==> config.mk <==
export PLATFORM = asap7
export DESIGN_NAME = nonoverlap_clock_gen
export DESIGN_NICKNAME = d
export VERILOG_FILES = /design/src/rtl/nonoverlap_clock_gen.sv
export SDC_FILE = /design/constraint.sdc
export NUM_CORES = 1
export LEC_CHECK = 0
export ABC_CLOCK_PERIOD_IN_PS = 785
export BUFFER_PORTS_ARGS = -buffer_cell BUFx2_ASAP7_75t_R
export CORE_ASPECT_RATIO = 0.6
export CORE_MARGIN = 3
export CORE_UTILIZATION = 45
export CORNER = WC
export CTS_CLUSTER_SIZE = 30
export DETAILED_ROUTE_END_ITERATION = 6
export GPL_ROUTABILITY_DRIVEN = 0
export GPL_TIMING_DRIVEN = 1
export PLACE_DENSITY = 0.67
export REMOVE_ABC_BUFFERS = 1
export SETUP_SLACK_MARGIN = 40.0
export SYNTH_ARGS = -nofsm -noshare
export SYNTH_HDL_FRONTEND = slang
export SYNTH_SLANG_ARGS = --single-unit
==> constraint.sdc <==
# times in ps, capacitances in fF
create_clock -name clk -period 785 [get_ports clk]
set_input_delay 196.25 -clock clk [delete_from_list [all_inputs] [get_ports clk]]
set_output_delay 196.25 -clock clk [all_outputs]
set_load 1 [all_outputs]
==> src/rtl/nonoverlap_clock_gen.sv <==
// Two-phase non-overlapping clock generator with programmable phase and dead-time widths.
// Optional early-falling phases phi1e/phi2e are built when NOVL_EARLY_PHASE_EN is defined.
module nonoverlap_clock_gen #(
  parameter int unsigned CNT_W  = 8,
  parameter int unsigned PCNT_W = 16
`ifdef NOVL_EARLY_PHASE_EN
  ,
  parameter int unsigned EARLY_LEN = 1
`endif
) (
  input  logic              clk,
  input  logic              rst_n,
  input  logic              enable,
  input  logic [CNT_W-1:0]  phi1_len,
  input  logic [CNT_W-1:0]  phi2_len,
  input  logic [CNT_W-1:0]  dead_len,
  output logic              phi1,
  output logic              phi2,
  output logic              busy,
  output logic              period_done,
  output logic [PCNT_W-1:0] period_cnt
`ifdef NOVL_EARLY_PHASE_EN
  ,
  output logic              phi1e,
  output logic              phi2e
`endif
);

  localparam logic [CNT_W-1:0]  CntOne  = {{(CNT_W-1){1'b0}}, 1'b1};
  localparam logic [PCNT_W-1:0] PcntOne = {{(PCNT_W-1){1'b0}}, 1'b1};

  typedef enum logic [2:0] {
    StIdle,
    StPhi1,
    StDead12,
    StPhi2,
    StDead21
  } state_e;

  state_e             state_q, state_d;
  logic [CNT_W-1:0]   cnt_q, cnt_d;
  logic [CNT_W-1:0]   p1_q, p1_d;
  logic [CNT_W-1:0]   p2_q, p2_d;
  logic [CNT_W-1:0]   d_q, d_d;
  logic [PCNT_W-1:0]  period_cnt_q, period_cnt_d;
  logic               phi1_q, phi2_q, period_done_q;
  logic               cnt_zero;

  function automatic logic [CNT_W-1:0] clamp1(input logic [CNT_W-1:0] v);
    return (v == '0) ? CntOne : v;
  endfunction

  assign cnt_zero = (cnt_q == '0);

  always_comb begin
    state_d      = state_q;
    cnt_d        = cnt_q;
    p1_d         = p1_q;
    p2_d         = p2_q;
    d_d          = d_q;
    period_cnt_d = period_cnt_q;

    case (state_q)
      StIdle: begin
        if (enable) begin
          state_d = StPhi1;
          p1_d    = clamp1(phi1_len);
          p2_d    = clamp1(phi2_len);
          d_d     = clamp1(dead_len);
          cnt_d   = clamp1(phi1_len) - CntOne;
        end
      end
      StPhi1: begin
        if (cnt_zero) begin
          state_d = StDead12;
          cnt_d   = d_q - CntOne;
        end else begin
          cnt_d = cnt_q - CntOne;
        end
      end
      StDead12: begin
        if (cnt_zero) begin
          state_d = StPhi2;
          cnt_d   = p2_q - CntOne;
        end else begin
          cnt_d = cnt_q - CntOne;
        end
      end
      StPhi2: begin
        if (cnt_zero) begin
          state_d = StDead21;
          cnt_d   = d_q - CntOne;
        end else begin
          cnt_d = cnt_q - CntOne;
        end
      end
      StDead21: begin
        if (cnt_zero) begin
          period_cnt_d = period_cnt_q + PcntOne;
          // A late enable keeps running; otherwise park in idle only after the full dead time.
          if (enable) begin
            state_d = StPhi1;
            p1_d    = clamp1(phi1_len);
            p2_d    = clamp1(phi2_len);
            d_d     = clamp1(dead_len);
            cnt_d   = clamp1(phi1_len) - CntOne;
          end else begin
            state_d = StIdle;
            cnt_d   = '0;
          end
        end else begin
          cnt_d = cnt_q - CntOne;
        end
      end
      default: begin
        state_d = StIdle;
        cnt_d   = '0;
      end
    endcase
  end

  always_ff @(posedge clk) begin
    if (!rst_n) begin
      state_q       <= StIdle;
      cnt_q         <= '0;
      p1_q          <= '0;
      p2_q          <= '0;
      d_q           <= '0;
      period_cnt_q  <= '0;
      phi1_q        <= 1'b0;
      phi2_q        <= 1'b0;
      period_done_q <= 1'b0;
    end else begin
      state_q       <= state_d;
      cnt_q         <= cnt_d;
      p1_q          <= p1_d;
      p2_q          <= p2_d;
      d_q           <= d_d;
      period_cnt_q  <= period_cnt_d;
      // Outputs are decoded from the next state so each flop matches the state it reflects.
      phi1_q        <= (state_d == StPhi1);
      phi2_q        <= (state_d == StPhi2);
      period_done_q <= (state_d == StDead21) && (cnt_d == '0);
    end
  end

  assign phi1        = phi1_q;
  assign phi2        = phi2_q;
  assign busy        = (state_q != StIdle);
  assign period_done = period_done_q;
  assign period_cnt  = period_cnt_q;

`ifdef NOVL_EARLY_PHASE_EN
  localparam logic [CNT_W-1:0] EarlyLen = EARLY_LEN[CNT_W-1:0];

  logic phi1e_q, phi2e_q;
  logic phi1e_d, phi2e_d;

  // The entry cycle is always high, so short phases still get a one-cycle early pulse.
  always_comb begin
    phi1e_d = (state_d == StPhi1) && ((state_q != StPhi1) || (cnt_d >= EarlyLen));
    phi2e_d = (state_d == StPhi2) && ((state_q != StPhi2) || (cnt_d >= EarlyLen));
  end

  always_ff @(posedge clk) begin
    if (!rst_n) begin
      phi1e_q <= 1'b0;
      phi2e_q <= 1'b0;
    end else begin
      phi1e_q <= phi1e_d;
      phi2e_q <= phi2e_d;
    end
  end

  assign phi1e = phi1e_q;
  assign phi2e = phi2e_q;
`endif

endmodule

# Yosys cells after proc, flatten, opt, wreduce, memory -nomap -nowiden
# Cells that the tools add are included.
# W data, S select, Z words.
[totals] register_bits=46 in_bits=27 out_inout_bits=20 elab_cells=55
[op_classes] n_addsub=5 eq_ne=8 muxes=22 n_reduce_logical=12
[ops] operator="$mux W8" n=12
[ops] operator="$logic_not A8 Y1" n=5
[ops] operator="$pmux W8 S2" n=2
[ops] operator="$pmux W8 S4" n=1
[ops] operator="$sub A8 B1 Y8 const B" n=4
[ops] operator="$add A16 B1 Y16 const B" n=1
[ops] operator="$mux W3" n=5
[ops] operator="$pmux W3 S5" n=1
[ops] operator="$eq A3 B2 Y1 const B" n=3
[ops] operator="$eq A3 B1 Y1 const B" n=2
[ops] operator="$eq A3 B3 Y1 const B" n=2
[ops] operator="$reduce_and A2 Y1" n=2
[ops] operator="$logic_not A3 Y1" n=1
[ops] operator="$reduce_bool A3 Y1" n=1
[ops] operator="$ne A2 B2 Y1 const B" n=1
[ops] operator="$reduce_bool A2 Y1" n=1
[ops] operator="$reduce_or A2 Y1" n=1
[ops] operator="$logic_and A1 B1 Y1" n=1
[ops] operator="$mux W1" n=1

# Logic depth before layout (Yosys ltp)
# Gate-level depths: netlist of the first run.
[depth] ltp_word=8 ltp_mapped=8 ltp_nobuf=6

# Worst setup path after synthesis of the first run
# Ideal clock, no wire load.
[synth_timing] path_type="input to register" start="input port phi1_len[4]" end="register period_done_q (netlist: period_done)" t_arrival_ps=527.0 t_required_ps=755.0 slack_ps=228.0 cell_stages=6 path_buffers=0 path_cell_list="OR4x1 > OR3x1 > OA211x2 > AOI221x1 > AND5x1 > AND5x1"
[synth_via] elab_chain_len=8 elab_cells_between_ends=9 cone_classes="1 x add/sub; 5 x mux; 3 x reduce/logical"
[synth_lines] element="from (decl)" line="14" text="input logic [CNT_W-1:0] phi1_len,"
[synth_lines] element="$logic_not A8 Y1" line="50" text="return (v == '0) ? CntOne : v;"
[synth_lines] element="$mux W8 *" line="50"
[synth_lines] element="$sub A8 B1 Y8 *" line="70, 106"
[synth_lines] element="$mux W8" line="101" text="if (enable) begin"
[synth_lines] element="$mux W8" line="98" text="if (cnt_zero) begin"
[synth_lines] element="$pmux W8 S4 *" line="63" text="case (state_q)"
[synth_lines] element="$logic_not A8 Y1 *" line="143" text="period_done_q <= (state_d == StDead21) && (cnt_d == '0);"
[synth_lines] element="$logic_and A1 B1 Y1 *" line="143"
[synth_lines] element="to (signal assigned)" line="143"
[synth_lines] element="to (decl)" line="46" text="logic phi1_q, phi2_q, period_done_q;"
# Every way passes the cells marked *; elsewhere a longest branch is shown, timed or not.
# A chain may end at the register's enable or synchronous reset.

# Final worst setup path of the first run
[layout_timing] start="register cnt_q[0]" end="register period_cnt_q[10] (netlist: period_cnt[10])"
[layout_via] elab_chain_len=2
[layout_lines] element="from (decl)" line="41" text="logic [CNT_W-1:0] cnt_q, cnt_d;"
[layout_lines] element="from (signal assigned)" line="135" text="cnt_q <= cnt_d;"
[layout_lines] element="$logic_not A8 Y1" line="53" text="assign cnt_zero = (cnt_q == '0);"
[layout_lines] element="$reduce_and A2 Y1 (no source line)"
[layout_lines] element="to (signal assigned)" line="139" text="period_cnt_q <= period_cnt_d;"
[layout_lines] element="to (decl)" line="45" text="logic [PCNT_W-1:0] period_cnt_q, period_cnt_d;"
# Every way passes these cells.

==> impl_metrics.toml, run 1 <==
[synth]
synth_top_area_frac = 0.328
synth_top_cell_by_area = "DFFHQNx1"
synth_seq_cells = 46
synth.top_cells.by_count = "46 x DFFHQNx1, 33 x INVx1, 26 x BUFx2, 26 x NAND2x1, 23 x XNOR2x2"
ys_warn_count = 1
syn_inst = 322
synth_ff_type = "DFFHQNx1"
ys_seq_area_frac = 0.328
ys_types = 34
syn_area_per_cell_um2 = 0.127
synth_area_leaders = "DFFHQNx1 33%, XNOR2x2 9.0%, OA211x2 6.3%"
synth.most_common_cell = "DFFHQNx1"
netlist_area_um2 = 40.9
synthArstFlopShare = 0

[detailed_routing]
postRouteWirelength_um = 872
route.detailed.drc = 0
routedWlPerCell_um = 2.17
routed_via_density = 7.29
ant_nets = 0
drt_iter0_markers = 105
vias = 2924
dr.pass1.iters = 4

[sta]
setup_total_negative_slack_ps = 0
setup_violations = 0
setup_ws_ps = 213
slew_headroom = 0.405
hold_viol = 0
fmax_ghz = 1.75
period_minus_slack_ps = 572
worst_pin_slew_ps = 190
drv_slew = 0
timing.final.crit_share = 0.729
rsz0062_at_grt = "no"
finClkSkew_ps = 5.78

[place]
pre_cts_ws_ps = 180
hpwl_um = 706
portBuffers = 46

[job]
drv_cap = 0

[layout]
syn_to_final_growth_pct = 9.42
insertedDiodeCount = 0
layout-drive-gt1-share = 0.393
finalNetCount = 375

[floorplanning]
die_y_um = 13.4
fp.dieArea_um2 = 245
ioPinCount = 47
start_util = 0.475
num_rows = 26
fp.coreArea_um2 = 86.1
die_w_um = 18.3

[clock_tree]
post_cts_resized = 0
cts_hold_buf = 0
numCtsBuffers = 5
postCtsSetupRepairBufs = 0
cts_tree = "done"
htreeDepth = 2
clockRootBuffer = "BUFx4"
cts.clk_slew.worst_paths_ps = 40
ctsLongestPathBuffers = 2
cts_sinks = 46
insertion_delay_ps = 84

[hold_path]
hold_start = "period_cnt[12]"
whs_endpoint = "period_cnt[12]"
hold_class = "reg -> reg"
min_delay_path_depth = 2

[pwr]
leakage_nw = 535
ir_drop_uv = 1630
power_per_cell_area_nw_per_um2 = 5610

[worst_setup_path]
r2r-start = "cnt_q[0]"
reg2reg_to = "period_cnt[10]"
r2r_cells = 6
reg2reg_slack_ps = 213
worstPathRequired_ps = 848
worst_setup_path_start_kind = "flip-flop"
arrival_ps = 636
end_kind = "flip-flop"
crit_type = "reg -> reg"
worstPathMaxFanout = 13

[grt]
grt_pass1_wl_mm = 1.33
grt_max_degree = 37
grt_pass1_vias = 2672
gr-usage-all-layers = 0.0420
overflow = 0

[outcome]
status = "complete, no violations"
[logic make-up (layout without fill, tap and decap cells)]
logic type,after synthesis,after routing,synth area share
AO/OA/AOI/OAI,66,66,0.197
XOR/XNOR,27,27,0.106
buffers and inverters,62,89,0.0902
flip-flops,46,46,0.328
AND/OR/NAND/NOR,121,121,0.279
[state kept, by name, indices dropped and copies added, names as in the netlist]
signal	count
cnt_q	8
d_q	8
p2_q	8
period_cnt	16
period_done	1
phi1	1
phi2	1
state_q	3
[worst max-delay path: stages (launching register included)]
cell      delay (ps)
DFFHQNx1         116
AND4x1           107
NAND2x2           52
OR4x1            100
OR4x1             91
XNOR2x2           53
AND2x2            28
[final cells by class]
cell class | instances | area [um^2]
timing repair buffer | 47 | 3.43
clock buffer | 7 | 1.02
fill | 472 | 41.3
sequential | 46 | 13.4
inverter | 34 | 1.50
tap | 52 | 1.52
multi-input combinational | 214 | 23.8
clock inverter | 1 | 0.0729
[power by group]
part / switching (mW) / leakage [nW] / internal [mW] / total [mW]
clock: 0.0174 / 20.2 / 0.0204 / 0.0378
sequential: 0.0150 / 123 / 0.0731 / 0.0882
combinational: 0.0605 / 392 / 0.0642 / 0.125
total: 0.0928 / 535 / 0.158 / 0.251
[how the worst max path moves through the flow]
| stage | startpoint | end | slack [ps] | cells past startpoint |
|---|---|---|---|---|
| 3_3_place_gp | phi1_len[2] | period_done | 185 | 7 |
| 2_1_floorplan | enable | period_done | 162 | 5 |
| 3_5_place_dp | phi1_len[2] | period_done | 180 | 7 |
| 5_1_grt | cnt_q[0] | period_cnt[10] | 206 | 6 |
| 4_1_cts | cnt_q[0] | period_cnt[10] | 224 | 6 |
| 6_report | cnt_q[0] | period_cnt[10] | 213 | 6 |
[metrics by stage]
step | cell area [um^2] | power (mW) | util | hold slack [ps] | cells
final | 44.7 | 0.251 | 0.520 | 101 | 401
after global routing | 44.7 | 0.260 | 0.520 | 107 | 401
after CTS | 44.7 | 0.251 | 0.520 | 102 | 401
after detailed placement | 43.6 | 0.214 | 0.507 | 102 | 393
after global placement | 43.6 | 0.214 | 0.507 | 102 | 393
after floorplan | 38.7 | 0.195 | - | 98.4 | 294
[metal layers]
layer,track usage,wire [um]
M7,0,0
M6,0,0
M5,0.0117,35
M4,0.0325,134
M3,0.0670,352
M2,0.0954,350
[cells in the final DEF (no fill, tap or decap)]
cell      instances
AND2x2           14
AO222x2           1
OA211x2          22
AOI211x1          2
NOR2x1           14
XNOR2x1           1
AND4x1            9
NOR3x1            2
DFFHQNx1         46
INVx3             1
OA222x2           3
INVx1            33
AND5x1            4
BUFx4             5
NAND2x1          26
AND3x1           19
OA21x2            8
AND2x4            1
AO32x1            7
OAI22x1           1
XNOR2x2          23
AOI21x1           9
OR3x1            12
OA31x2            1
AOI221x1          1
NAND2x2           1
OAI21x1           6
AO21x1            4
OR5x1             5
INVx2             1
AO22x1            1
BUFx24            1
OR2x2             4
BUFx2            48
XOR2x2            3
OR4x1            10
(Power assumes the default switching activity.)
==> run 2: changes to the inputs <==
--- a/config.mk
+++ b/config.mk
@@ -5,7 +5,7 @@
 export SDC_FILE = /design/constraint.sdc
 export NUM_CORES = 1
 export LEC_CHECK = 0
-export ABC_CLOCK_PERIOD_IN_PS = 785
+export ABC_CLOCK_PERIOD_IN_PS = 530
 export BUFFER_PORTS_ARGS = -buffer_cell BUFx2_ASAP7_75t_R
 export CORE_ASPECT_RATIO = 0.6
 export CORE_MARGIN = 3
==> constraint.sdc (replaced) <==
# times in ps, capacitances in fF
create_clock -name clk -period 530 [get_ports clk]
set_input_delay 132.5 -clock clk [delete_from_list [all_inputs] [get_ports clk]]
set_output_delay 132.5 -clock clk [all_outputs]
set_load 1 [all_outputs]
==> run 2 against run 1 <==
Net effect:
- cell area up 5.6%
- critical path type unchanged
- setup slack worse by 160 ps
- critical endpoint is now period_done
- die area unchanged
- sequential share of layout area down 1.6 points
- critical path depth did not move
- flip-flop and latch count did not move
- worst hold slack got worse by 14 ps
- first-iteration DRC count shrank 19%
- combinational power is 70% higher
- utilization grew 2.9 points
- clock skew down 0.058 ps
- register-to-register slack worse by 160 ps
==> impl_metrics.toml, run 2 (synthesized netlist as in run 1, its figures left out) <==
[floorplanning]
fp.dieArea_um2 = 245
fp.coreArea_um2 = 86.1
die_w_um = 18.3
num_rows = 26
start_util = 0.475
ioPinCount = 47
die_y_um = 13.4

[layout]
multi_input_area_um2 = 23.9
layout_common_cells = "79 x BUFx2, 46 x DFFHQNx1, 32 x INVx1, 26 x NAND2x1, 23 x XNOR2x2"
fin_area_um2 = 47.3
regArea_um2 = 13.4
nFillCells = 474
syn_to_final_growth_pct = 15.6
finalNetCount = 409
mostFrequentLayoutCell = "BUFx2"
insertedDiodeCount = 0
largest_reg_flops = 16
layout-drive-gt1-share = 0.454

[sta]
finClkSkew_ps = 5.72
fmax_ghz = 2.08
whs_ps = 86.9
setup_violations = 0
drv_slew = 0
period_minus_slack_ps = 480
hold_viol = 0
worst_pin_slew_ps = 154
setup_total_negative_slack_ps = 0
rsz0062_at_grt = "no"
slew_headroom = 0.520
timing.final.crit_share = 0.906

[worst_setup_path]
arrival_ps = 542
worstPathRequired_ps = 591
r2r_cells = 6
r2r-start = "d_q[3]"
reg2reg_to = "period_done"
worstPathMaxFanout = 4
worst_setup_path_start_kind = "flip-flop"
reg2reg_slack_ps = 50
end_kind = "flip-flop"
crit_type = "reg -> reg"

[clock_tree]
htreeDepth = 2
cts.clk_slew.worst_paths_ps = 39
cts_hold_buf = 0
numCtsBuffers = 5
cts_tree = "done"
cts_sinks = 46
ctsLongestPathBuffers = 2
clockRootBuffer = "BUFx4"
insertion_delay_ps = 83

[place]
portBuffers = 46
hpwl_um = 737
postPlaceCellArea_um2 = 45.7

[hold_path]
hold_class = "in -> reg"
hold_start = "rst_n"
min_delay_path_depth = 2
whs_endpoint = "period_cnt[1]"

[detailed_routing]
routedWlPerCell_um = 2.06
postRouteWirelength_um = 897
vias = 3037
ant_nets = 0
routed_via_density = 6.98
dr.pass1.iters = 4
drt_iter0_markers = 85
route.detailed.drc = 0

[grt]
grt_pass1_vias = 2775
grt_max_degree = 31
gr-usage-all-layers = 0.0435
grt_pass1_wl_mm = 1.38
overflow = 0

[pwr]
power_per_cell_area_nw_per_um2 = 8060
leakage_nw = 578
ir_drop_uv = 2890

[outcome]
status = "complete, no violations"

[job]
drv_cap = 0
## run 2: stage by stage
step	total power [mW]	util	std cells	worst slack (ps)
6_report	0.381	0.549	435	49.7
5_1_grt	0.396	0.549	435	40.7
4_1_cts	0.376	0.543	429	41.0
3_5_place_dp	0.330	0.531	420	1.59
3_3_place_gp	0.330	0.531	420	6.71
2_1_floorplan	0.288	-	294	-84.8
## run 2: report_power, final
group          total [mW]  leakage, nW  switching [mW]  internal [mW]
sequential          0.120          123          0.0118          0.108
clock              0.0483         15.3          0.0246         0.0236
combinational       0.212          440           0.104          0.108
## run 2: timing repair
action,4_1_cts,5_1_grt
gates resized for setup,0,4
hold endpoints to repair,0,0
setup buffers,1,6
setup endpoints to repair,1,7
## run 2: layer usage
| metal | vias up | routed length [um] | GRT usage |
|---|---|---|---|
| M6 | 0 | 2 | 0 |
| M5 | 2 | 39 | 0.0109 |
| M4 | 35 | 135 | 0.0337 |
| M2 | 1586 | 360 | 0.0990 |
| M7 | - | 0 | 0 |
| M1 | 1240 | - | - |
| M3 | 174 | 359 | 0.0702 |
## run 2: how the worst max path moves through the flow
stage,from,endpoint,slack (ps),depth (start not counted)
after floorplan,cnt_q[0],period_done,-85,6
after global placement,phi1_len[4],period_done,7,8
after detailed placement,phi1_len[4],period_done,2,8
after CTS,state_q[0],busy,41,4
after global routing,d_q[3],period_done,41,6
final,d_q[3],period_done,50,6
## run 2: area by class of cell
class,count,share of cell area
clock buffer,8,0.0191
tap,52,0.0321
sequential,46,0.284
inverter,34,0.0321
multi-input combinational,214,0.505
timing repair buffer,81,0.128
## run 2: critical path, stage by stage (launching register included)
cell	delay (ps)
DFFHQNx1	103
AND5x1	80
XNOR2x2	61
AO32x1	51
AOI211x1	35
AND5x1	66
AND5x1	62
